<file path="src/rtl/rtc_seg_scan.sv">
// rtc_seg_scan: multiplexes six frame-snapshotted 7-seg codes with blanking, 8-level PWM and a blinking colon
module rtc_seg_scan #(
  parameter int SLOT_CYC  = 1032,
  parameter int BLANK_CYC = 8
) (
  input  logic       clk,
  input  logic       rst,
  input  logic [6:0] hr_m,
  input  logic [6:0] hr_l,
  input  logic [6:0] min_m,
  input  logic [6:0] min_l,
  input  logic [6:0] sec_m,
  input  logic [6:0] sec_l,
  input  logic       sec_tick,
  input  logic       colon_en,
  input  logic [2:0] bright,
  output logic [6:0] seg,
  output logic [5:0] an,
  output logic       dp
);
  localparam int CW   = $clog2(SLOT_CYC);
  localparam int W    = CW + 1;
  localparam int STEP = (SLOT_CYC - BLANK_CYC) / 8;
  logic [CW-1:0]     slot_cnt;
  logic [2:0]        digit, bright_q;
  logic              colon_on, last, on;
  logic [5:0][6:0]   sh;
  logic [W-1:0]      on_end;
  // one extra bit keeps BLANK_CYC + 8*STEP (== SLOT_CYC) from overflowing
  always_comb begin
    last   = slot_cnt == CW'(SLOT_CYC - 1);
    on_end = W'(BLANK_CYC) + W'(STEP) * (W'(bright_q) + W'(1));
    on     = slot_cnt >= CW'(BLANK_CYC) && W'(slot_cnt) < on_end;
  end
  always_ff @(posedge clk or posedge rst)
    if (rst) begin
      slot_cnt <= '0;
      digit    <= '0;
      bright_q <= '0;
      colon_on <= 1'b0;
      sh       <= '1;
      an       <= '1;
      seg      <= '1;
      dp       <= 1'b1;
    end else begin
      slot_cnt <= last ? '0 : slot_cnt + 1'b1;
      if (last) digit <= digit == 3'd5 ? 3'd0 : digit + 3'd1;
      if (slot_cnt == '0) bright_q <= bright;
      if (sec_tick) colon_on <= ~colon_on;
      if (last && digit == 3'd5) sh <= {sec_l, sec_m, min_l, min_m, hr_l, hr_m};
      an  <= on ? ~(6'b1 << digit) : '1;
      seg <= on ? sh[digit] : '1;
      dp  <= ~(on && colon_en && colon_on && (digit == 3'd1 || digit == 3'd3));
    end
endmodule

</file>
<file path="config.mk">
export PLATFORM = ihp-sg13g2
export DESIGN_NAME = rtc_seg_scan
export DESIGN_NICKNAME = d
export VERILOG_FILES = /design/src/rtl/rtc_seg_scan.sv
export SDC_FILE = /design/constraint.sdc
export NUM_CORES = 1
export LEC_CHECK = 0
export BUFFER_PORTS_ARGS = -buffer_cell sg13g2_buf_2
export CAP_MARGIN = 20
export CORE_AREA = 24 24 129 132
export CTS_CLUSTER_SIZE = 6
export DETAILED_ROUTE_END_ITERATION = 7
export DIE_AREA = 0 0 153 156
export HOLD_SLACK_MARGIN = 0.03
export PLACE_DENSITY = 0.81
export SYNTH_ARGS = -nofsm -noshare
export SYNTH_HDL_FRONTEND = slang
export SYNTH_SLANG_ARGS = --single-unit
export TNS_END_PERCENT = 5
</file>
<file path="constraint.sdc">
create_clock -name clk -period 2.5 [get_ports clk]
set_input_delay 0.5 -clock clk [delete_from_list [all_inputs] [get_ports clk]]
set_output_delay 0.5 -clock clk [all_outputs]
set_load 0.005 [all_outputs]
</file>
[Word level (Yosys, flattened, before mapping)]
Index checks and enable logic that the tools add are counted.
Cells by class
  add/subtract/negate cells: 4
  order comparisons: 3
  eq/ne operators: 4
  shift-type cells: 1
  multiplexer cells: 6
  bitwise logic cells: 3
  reduce and logical (&&, ||, !) cells: 7
Operators with widths (count)
  $bmux W7 S3: 1
  $mux W7: 2
  $add A4 B11 Y12 const A: 1
  $lt A11 B12 Y1: 1
  $add A11 B1 Y11 const B: 1
  $eq A11 B11 Y1 const B: 1
  $ge A11 B4 Y1 const B: 1
  $logic_not A11 Y1: 1
  $mux W11: 1
  $mux W6: 1
  $not A6 Y6: 1
  $shl A1 B3 Y6 const A: 1
  $logic_and A1 B1 Y1: 5
  $add A3 B1 Y4 const B: 1
  $lt A3 B4 Y1 const B: 1
  $add A3 B1 Y3 const B: 1
  $eq A3 B1 Y1 const B: 1
  $eq A3 B2 Y1 const B: 1
  $eq A3 B3 Y1 const B: 1
  $mux W3: 1
  $not A1 Y1: 2
  $logic_or A1 B1 Y1: 1
Storage, ports and cells
  register bits: 74
  input bits: 49

[Longest topological paths before layout]
Gate-level depths: netlist (run 1).
  depth after elaboration: 8
  mapped depth: 7
  mapped depth without buffers: 5

[Worst setup path before layout (run 1)]
OpenSTA, ideal clock, no wires.
  path type: register -> register
  start point: register slot_cnt[5]
  end point: register sh[0] (netlist bit)
  library setup time: 0.123 ns
  arrival time: 1.007 ns
  required time: 2.377 ns
  slack: 1.369 ns
  stages on the path, launching flop included: 7
  clock period less this slack: 1.131 ns
  cells stage by stage: dfrbpq_1 -> nor4_2 -> nand3_1 -> nor3_2 -> buf_4 -> buf_2 -> a21oi_1
On the way
  word-level cells in the longest chain between the ends: 2
RTL lines
  from (decl): line 24  | logic [CW-1:0] slot_cnt;
  from (signal assigned): line 46  | slot_cnt <= last ? '0 : slot_cnt + 1'b1;
  $eq A11 B11 Y1: line 31  | last = slot_cnt == CW'(SLOT_CYC - 1);
  $logic_and A1 B1 Y1: line 50  | if (last && digit == 3'd5) sh <= {sec_l, sec_m, min_l, min_m, hr_l, hr_m};
  to (signal assigned): line 50
  to (decl): line 27  | logic [5:0][6:0] sh;
No other way between the ends.
A chain may end at the register's enable or synchronous reset.

[Worst setup path after layout (run 1)]
  start point: register slot_cnt[5]
  end point: register sh[9] (netlist bit)
Same word-level chain as after synthesis.

==> flow_summary.toml, run 1 <==
[power_and_ir_drop]
power_uw = 2330
peakVddDrop_mv = 2.69
intPower_uw = 2000
cellPowerDensity_nw_per_um2 = 335
comb_power_share_pct = 2.2
seqPwrFrac_pct = 64.0
switchingPower_uw = 329
power.leakage_uw = 0.277
switching_share_pct = 14.1
power_frac_clock_pct = 33.8

[flow_run]
cap_viol_max_count = 0

[critical_path]
end_kind = "flip-flop"
critPathKind = "flip-flop to flip-flop"
r2r_start = "slot_cnt[5]"
cp.required_ps = 2710
cp_data_arrival_time_ps = 1840
start_kind = "flip-flop"
timing.critical_path.from = "slot_cnt[5]"
crit_fanout = 8

[cts]
cts_setup_buffers = 0
clock_path_buffers = 2
clock-root-buffer = "buf_4"
htreeDepth = 4
clock_sink_count = 74
cts.reportedPaths.clkPinSlew_ps = 30
clk_latency_ps = 330
cts_buffers = 17
cts_tree = "done"
cts_hold_buffers = 0
cts_resized = 0

[global_route]
grt_pass1_wl_um = 16400
grtUsageTotal_pct = 6.22
antenna_found_initial = 0
grt_remaining_overflow = 0
grt_max_degree = 17
grt_pass1_vias = 2529

[placement]
port-buffer-count = 62
hpwlAfterDp_um = 7980
place.gp.congestion = 0.513
place_area_um2 = 6530

[sta]
finalClockSkew_ps = 4.09
fmax_ghz = 0.614
fin_crit_ps = 1630
setup_viol = 0
drv_fanout = 1
finalMaxSlewViolations = 0
hold_violations = 0
relSlewSlack_pct = 89.8
rsz0062_at_grt = "false"
worstMarginPinSlew_ps = 257
fin_crit_sh_pct = 65.2
fin_tns_setup_ps = 0

[run_status]
violations = "max-fanout violations"
status = "finished with violations"

[die]
die_w_um = 153
dieArea_um2 = 23900
initial_core_util_pct = 55.0
coreArea_um2 = 10700
fp.dieH_um = 156
num_tap_cells = 0
num_rows = 27
ios = 63

[routing]
metal2Wirelength_um = 5470
dr_total_vias = 2376
route.detailed.drc = 0
detail_route.iter0.violations = 165
metal3_length_um = 4710
drt.antenna.violating_nets = 0
wl_metal4_um = 79
dr.pass1.iters = 4
via_per_inst = 5.91
wl_um = 10300
wire_per_inst_um = 25.5

[synthesis]
synth_xor_area_share_pct = 2.96
avgSynthCellArea_um2 = 19.8
yosysUniqueCellTypes = 29
synth_compound_area_share_pct = 8.21
yosysMostFrequentCell = "dfrbpq_1"
yosys.area_share.simple_pct = 15.2
synth_area_um2 = 5880
yosys_register_bits = 74
yosys_warnings = 1
seq_area_frac_synth_pct = 61.7
synth_top_area_cell = "dfrbpq_1"
synthTopCellsByArea = "dfrbpq_1, nor2_1, a21oi_1"
ys.flop_type = "dfrbpq_1"
synth_commonest_cells = "dfrbpq_1, nor2_1, a21oi_1, inv_1, nor3_1"
synth_nets = 346
synth_mux_area_share_pct = 7.29
synth_comb_area_leader = "simple AND/OR/NAND/NOR gates"
synthCells = 297
synth_top_area_share_pct = 61.7

[final_layout]
antenna_cells = 0
drive_gt1_share_pct = 20.1
nFillCells = 508
syn2layout_area_growth_pct = 18.4
nets = 447
multi_input_area_um2 = 1980
ff_latch_area_um2 = 3630
finish.instance_area_um2 = 6960

[worst_hold_path]
hp-class = "flip-flop to flip-flop"
holdCritStartpoint = "colon_on"
[layer usage]
layer,vias to the layer above,track usage [%],share of wire (%)
Metal2,1068,15.4,53
Metal1,1286,-,-
Metal3,22,10.1,46
Metal5,-,0,0
Metal4,0,0,0.77
[flip-flops by register name, indices dropped and copies added (netlist names)]
register,count
sh,42
slot_cnt,11
seg,7
an,6
bright_q,3
digit,3
colon_on,1
dp,1
[worst max-delay path, cell delays in order, from the launching register on]
cell and delay, ps:
dfrbpq_1 210, nor4_2 220, nand3_1 200, nor3_2 250
buf_1 190, buf_1 150, buf_1 170, nor2_1 60
a21oi_1 60
[layout make-up]
type | count | share of cell area, %
flip-flops and latches | 74 | 52.1
multi-input cells | 187 | 28.4
repair buffers | 98 | 11.8
clock buffers | 17 | 5.63
inverters | 20 | 1.56
clock inverters | 6 | 0.469
[power groups by stage]
stage	combinational, µW	sequential (µW)	clock (µW)
3_3_place_gp	49.8	1510	0
2_1_floorplan	16.3	1510	0
3_5_place_dp	50.7	1510	0
4_1_cts	51.2	1490	800
6_report	50.8	1490	789
5_1_grt	55.5	1490	853
[cells in the final DEF, fill, tap and decap left out, types with 2 or more instances in the layout]
cell and count:
dfrbpq_1 74, buf_2 62, nor2_1 60, a21oi_1 46
buf_1 36, inv_1 26, buf_8 16, nor3_1 14
mux2_1 11, nor4_1 6, nand2_1 6, xnor2_1 6
mux4_1 6, xor2_1 6, nand3_1 4, and2_1 3
nand2b_1 3, o21ai_1 3, nor2b_1 2, and4_1 2
nand4_1 2
[cell families (layout without fill, tap and decap cells)]
logic type      count (synthesis)  count (layout)
simple gates                  106             106
buf+inv                        36             141
flops                          74              74
mux                            17              17
xor+xnor                       12              12
compound gates                 52              52
[per-stage QoR]
step                      hold slack [ps]  std cells  setup WS (ps)  utilization (%)
after floorplan                       256        297            504                -
after global placement                267        379            943             61.2
after detailed placement              273        379            906             61.2
after CTS                             282        402            850             65.2
after global routing                  270        402            682             65.2
final                                 279        402            871             65.2
[path summary, 6_finish.rpt]
check	end	slack, ps	cells after the start
max in group asynchronous	sh[36]	1500	4
worst min register to register	colon_on	280	1
worst min-delay path	colon_on	280	1
worst max-delay path	sh[9]	870	8
worst max register to register	sh[9]	870	8
min in group asynchronous	sh[19]	480	2
No activity file was read; power rests on OpenSTA's default activity.
==> run 2, diff against run 1 <==
--- a/config.mk
+++ b/config.mk
@@ -7,12 +7,12 @@
 export LEC_CHECK = 0
 export BUFFER_PORTS_ARGS = -buffer_cell sg13g2_buf_2
 export CAP_MARGIN = 20
-export CORE_AREA = 24 24 129 132
+export CORE_AREA = 24 24 134 137
 export CTS_CLUSTER_SIZE = 6
 export DETAILED_ROUTE_END_ITERATION = 7
-export DIE_AREA = 0 0 153 156
+export DIE_AREA = 0 0 158 161
 export HOLD_SLACK_MARGIN = 0.03
-export PLACE_DENSITY = 0.81
+export PLACE_DENSITY = 0.77
 export SYNTH_ARGS = -nofsm -noshare
 export SYNTH_HDL_FRONTEND = slang
 export SYNTH_SLANG_ARGS = --single-unit
==> constraint.sdc (replaced) <==
create_clock -name clk -period 1.45 [get_ports clk]
set_input_delay 0.29 -clock clk [delete_from_list [all_inputs] [get_ports clk]]
set_output_delay 0.29 -clock clk [all_outputs]
set_load 0.005 [all_outputs]
==> run 2 against run 1 <==
Net effect: the flow still finishes with violations (max-fanout violations); register-to-register slack got worse by 790 ps; maximum frequency grew 19%; global-route usage shrank 0.31 points; sequential power rose by 73%; largest cell class unchanged; combinational power rose by 84%; non-clock buffer count rose by 5; via count rose by 0.46%; cell area increased by 1.5%.
==> flow_summary.toml, run 2 (synthesis gave the netlist of run 1 again) <==
[sta]
finalMaxSlewViolations = 0
fin_crit_sh_pct = 94.6
drv_fanout = 1
rsz0062_at_grt = "true"
relSlewSlack_pct = 87.6
fin_tns_setup_ps = 0
worstMarginPinSlew_ps = 310
setup_viol = 0
fin_crit_ps = 1370
fmax_ghz = 0.729
finalClockSkew_ps = 3.52
hold_violations = 0
finalWorstSetupSlack_ps = 78.6

[routing]
dr_total_vias = 2387
via_per_inst = 5.86
wire_per_inst_um = 25.3
metal2Wirelength_um = 5390
wl_metal4_um = 111
metal3_length_um = 4810
dr.pass1.iters = 4
wl_um = 10300
detail_route.iter0.violations = 114
routed.top_layer = "Metal4"
route.detailed.drc = 0
drt.antenna.violating_nets = 0

[cts]
clock-root-buffer = "buf_4"
cts_hold_buffers = 0
cts_tree = "done"
clk_latency_ps = 330
cts_buffers = 17
htreeDepth = 4
cts.reportedPaths.clkPinSlew_ps = 30
clock_sink_count = 74
clock_path_buffers = 2

[critical_path]
r2r_cells = 8
end_kind = "flip-flop"
cp.required_ps = 1660
crit_fanout = 8
reg2reg_slack_ps = 80
cp_data_arrival_time_ps = 1580
critPathKind = "flip-flop to flip-flop"
start_kind = "flip-flop"

[placement]
hpwlAfterDp_um = 8010
place_area_um2 = 6610
dp_slack_ps = 62.3
port-buffer-count = 62
place.gp.congestion = 0.511

[power_and_ir_drop]
peakVddDrop_mv = 6.11
power_frac_clock_pct = 34.0
intPower_uw = 3460
seqPwrFrac_pct = 63.7
switchingPower_uw = 580
comb_power_share_pct = 2.3
power.leakage_uw = 0.359
switching_share_pct = 14.4
cellPowerDensity_nw_per_um2 = 572

[die]
coreArea_um2 = 12000
num_tap_cells = 0
ios = 63
die_w_um = 158
dieArea_um2 = 25400
num_rows = 29
initial_core_util_pct = 48.8
fp.dieH_um = 161

[final_layout]
mostFrequentLayoutCells = "dfrbpq_1, buf_2, nor2_1"
nets = 452
drive_gt1_share_pct = 24.1
top_register = "sh"
finish.instance_area_um2 = 7070
syn2layout_area_growth_pct = 20.3
final_util_pct = 58.6
antenna_cells = 0
top_regs = "sh: 42 flops, slot_cnt: 11 flops, seg: 7 flops"
nFillCells = 617
largest_register_ffs = 42

[run_status]
status = "finished with violations"
violations = "max-fanout violations"

[worst_hold_path]
worstHoldPathCells = 2
hp-class = "input port to flip-flop"

[flow_run]
cap_viol_max_count = 0

[global_route]
grt_max_degree = 17
grtUsageTotal_pct = 5.91
grt_pass1_vias = 2593
antenna_found_initial = 0
grt_pass1_wl_um = 16600
grt_remaining_overflow = 0
[run 2: changes by cell type in the layout (fill, tap and decap cells not counted), sizes merged]
| cell | delta |
|---|---|
| buf | +5 |
[run 2: metal layers]
layer	track usage, %	vias to the layer above
Metal1	-	1285
Metal2	14.0	1069
Metal3	9.99	33
Metal4	0	0
Metal5	0	-
[run 2: layout make-up]
type / instances / area, µm² / share of cell area [%]
flip-flops and latches: 74 / 3630 / 51.3
multi-input cells: 187 / 1980 / 28.1
repair buffers: 103 / 922 / 13.0
clock buffers: 17 / 392 / 5.55
inverters: 20 / 111 / 1.57
clock inverters: 6 / 32.7 / 0.462
[run 2: power groups by stage]
stage | Sequential (µW) | Combinational [µW] | Clock, µW
after detailed placement | 2600 | 94.1 | 0
after global routing | 2570 | 101 | 1490
after floorplan | 2600 | 28.2 | 0
after global placement | 2600 | 92.9 | 0
final | 2580 | 93.6 | 1370
after CTS | 2580 | 94.5 | 1400
[run 2: what timing repair did]
action,4_1_cts,5_1_grt
resized for setup,0,8
setup endpoints to repair,0,38
setup buffers,0,1
[run 2: through the flow]
stage / instances / hold slack (ps) / total power (µW)
final: 407 / 85.1 / 4040
after global routing: 407 / 56.3 / 4160
after CTS: 406 / 71.6 / 4070
after detailed placement: 383 / 269 / 2690
after global placement: 383 / 270 / 2690
after floorplan: 297 / 256 / 2630
[run 2: worst paths after layout]
| kind | end | startpoint |
|---|---|---|
| worst min register to register | colon_on | colon_on |
| worst max register to register | sh[7] | slot_cnt[3] |
| min in group asynchronous | sh[13] | rst |
| max in group asynchronous | sh[18] | rst |
| worst max-delay path | sh[7] | slot_cnt[3] |
| worst min-delay path | sh[34] | sec_m[6] |
[run 2: worst max-delay path, cell delays in order (launching register included)]
cell and delay [ps]:
dfrbpq_1 210, nor4_2 210, nand3_1 110, buf_2 110
nor3_2 160, buf_2 160, buf_1 160, nor2_1 60
a21oi_1 60
==> run 3, diff against run 2 <==
--- a/config.mk
+++ b/config.mk
@@ -7,12 +7,14 @@
 export LEC_CHECK = 0
 export BUFFER_PORTS_ARGS = -buffer_cell sg13g2_buf_2
 export CAP_MARGIN = 20
-export CORE_AREA = 24 24 134 137
+export CELL_PAD_IN_SITES_DETAIL_PLACEMENT = 0
+export CELL_PAD_IN_SITES_GLOBAL_PLACEMENT = 1
+export CORE_AREA = 24 24 145 148
 export CTS_CLUSTER_SIZE = 6
 export DETAILED_ROUTE_END_ITERATION = 7
-export DIE_AREA = 0 0 158 161
+export DIE_AREA = 0 0 169 172
 export HOLD_SLACK_MARGIN = 0.03
-export PLACE_DENSITY = 0.77
+export PLACE_DENSITY = 0.78
 export SYNTH_ARGS = -nofsm -noshare
 export SYNTH_HDL_FRONTEND = slang
 export SYNTH_SLANG_ARGS = --single-unit
==> run 3 against run 2 <==
Net effect: the run still ends with max-fanout violations unresolved; setup slack improved by 71 ps; highest routed layer unchanged; global-route usage decreased by 0.69 points; worst hold slack worse by 2.0 ps; cell area barely moved; combinational power shrank 2%; clock-buffer cell count did not move; register-to-register slack better by 70 ps.
==> flow_summary.toml, run 3 (synthesis gave the netlist of run 1 again) <==
[final_layout]
syn2layout_area_growth_pct = 20.2
top_regs = "sh: 42 flops, slot_cnt: 11 flops, seg: 7 flops"
nFillCells = 853
multi_input_area_um2 = 1980
layoutNonFillerInstCount = 413
largest_register_ffs = 42
mostFrequentLayoutCells = "dfrbpq_1, buf_2, nor2_1"
drive_gt1_share_pct = 22.8
ff_latch_area_um2 = 3630
nets = 458
top_register = "sh"
antenna_cells = 0

[power_and_ir_drop]
peakVddDrop_mv = 7.22
cellPowerDensity_nw_per_um2 = 572
switching_share_pct = 14.3
comb_power_share_pct = 2.3
intPower_uw = 3460
power_uw = 4040
power_frac_clock_pct = 33.9
switchingPower_uw = 579
seqPwrFrac_pct = 63.8
power.leakage_uw = 0.513

[critical_path]
r2r_start = "slot_cnt[4]"
crit_fanout = 8
critPathKind = "flip-flop to flip-flop"
cp.required_ps = 1640
timing.critical_path.from = "slot_cnt[4]"
end_kind = "flip-flop"
cp_data_arrival_time_ps = 1490
start_kind = "flip-flop"

[routing]
via_per_inst = 5.66
route.detailed.drc = 0
wl_um = 10500
metal3_length_um = 5000
wl_metal4_um = 31
dr_total_vias = 2338
drt.antenna.violating_nets = 0
metal2Wirelength_um = 5480
detail_route.iter0.violations = 172
dr.pass1.iters = 4
wire_per_inst_um = 25.4

[sta]
finalWorstSetupSlack_ps = 149
relSlewSlack_pct = 90.5
hold_violations = 0
finalClockSkew_ps = 3.60
worstMarginPinSlew_ps = 237
fmax_ghz = 0.769
fin_crit_sh_pct = 89.7
fin_crit_ps = 1300
fin_tns_setup_ps = 0
rsz0062_at_grt = "false"
finalMaxSlewViolations = 0
setup_viol = 0
drv_fanout = 1

[worst_hold_path]
hp-class = "input port to flip-flop"
holdCritStartpoint = "sec_l[2]"

[flow_run]
cap_viol_max_count = 0

[global_route]
grt_pass1_wl_um = 16600
antenna_found_initial = 0
grt_remaining_overflow = 0
grt-busiest-layer = "Metal2"
gr-usage-metal2_pct = 12.4
grt_max_degree = 17
grt_pass1_vias = 2544
use_metal3_pct = 8.83
grtUsageTotal_pct = 5.21
use_metal4_pct = 0

[cts]
clock-root-buffer = "buf_4"
cts_buffers = 17
clock_sink_count = 74
clock_path_buffers = 2
htreeDepth = 4
cts_hold_buffers = 0
clk_latency_ps = 330
cts.reportedPaths.clkPinSlew_ps = 30
cts_tree = "done"

[placement]
hpwlAfterDp_um = 8390
dp_cells = 389
place.gp.congestion = 0.517
dp_slack_ps = 90.0
port-buffer-count = 62

[die]
fp.dieH_um = 172
dieArea_um2 = 29100
coreArea_um2 = 14600
die_w_um = 169
num_rows = 32
num_tap_cells = 0
ios = 63
initial_core_util_pct = 40.2

[run_status]
status = "finished with violations"
violations = "max-fanout violations"
-- run 3: cell types whose count changed in the layout (fill, tap and decap cells not counted) --
cell    previous run  this run
buf_4              2         1
buf_8             18        16
buf_1             26        35
nor3_2             2         1
nor3_1            13        14
-- run 3: repair_timing --
item	in CTS	in global routing
setup buffers	0	1
endpoints found under the setup margin	0	25
resized for setup	0	2
-- run 3: worst paths after layout --
path / end / slack, ps / cells after the start
worst min register to register: colon_on / 280 / 1
min in group asynchronous: slot_cnt[6] / 210 / 2
max in group asynchronous: sh[22] / 770 / 4
worst max register to register: an[1] / 150 / 7
worst max-delay path: an[1] / 150 / 7
worst min-delay path: sh[37] / 80 / 2
-- run 3: power by group through the flow --
stage	logic [µW]	clock network, µW	registers [µW]
after detailed placement	92.4	0	2600
after CTS	93.8	1400	2580
final	91.6	1370	2580
after floorplan	28.2	0	2600
after global placement	92.2	0	2600
after global routing	103	1490	2570
-- run 3: metal layers --
layer | vias up | share of wire (%)
Metal2 | 1025 | 52
Metal1 | 1307 | -
Metal4 | 0 | 0.30
Metal5 | - | 0
Metal3 | 6 | 48
-- run 3: critical path: stages, from the launching register on --
cell      delay [ps]
dfrbpq_1         220
nor4_2           160
buf_1            130
and2_1           110
a21oi_1           60
a21o_1           200
buf_2            150
nor4_1           120
-- run 3: final cells by class --
type	count	area share (%)
clock buffers	17	5.55
clock inverters	6	0.462
inverters	20	1.57
multi-input cells	187	28.0
flip-flops and latches	74	51.3
repair buffers	109	13.1
-- run 3: through the flow --
stage               util (%)  instance area, µm²  hold slack, ps
global placement        45.2                6620             278
detailed placement      45.3                6630             270
global route            48.3                7060            54.1
finish                  48.3                7060            83.0
CTS                     48.2                7050            73.4
floorplan                  -                5880             256
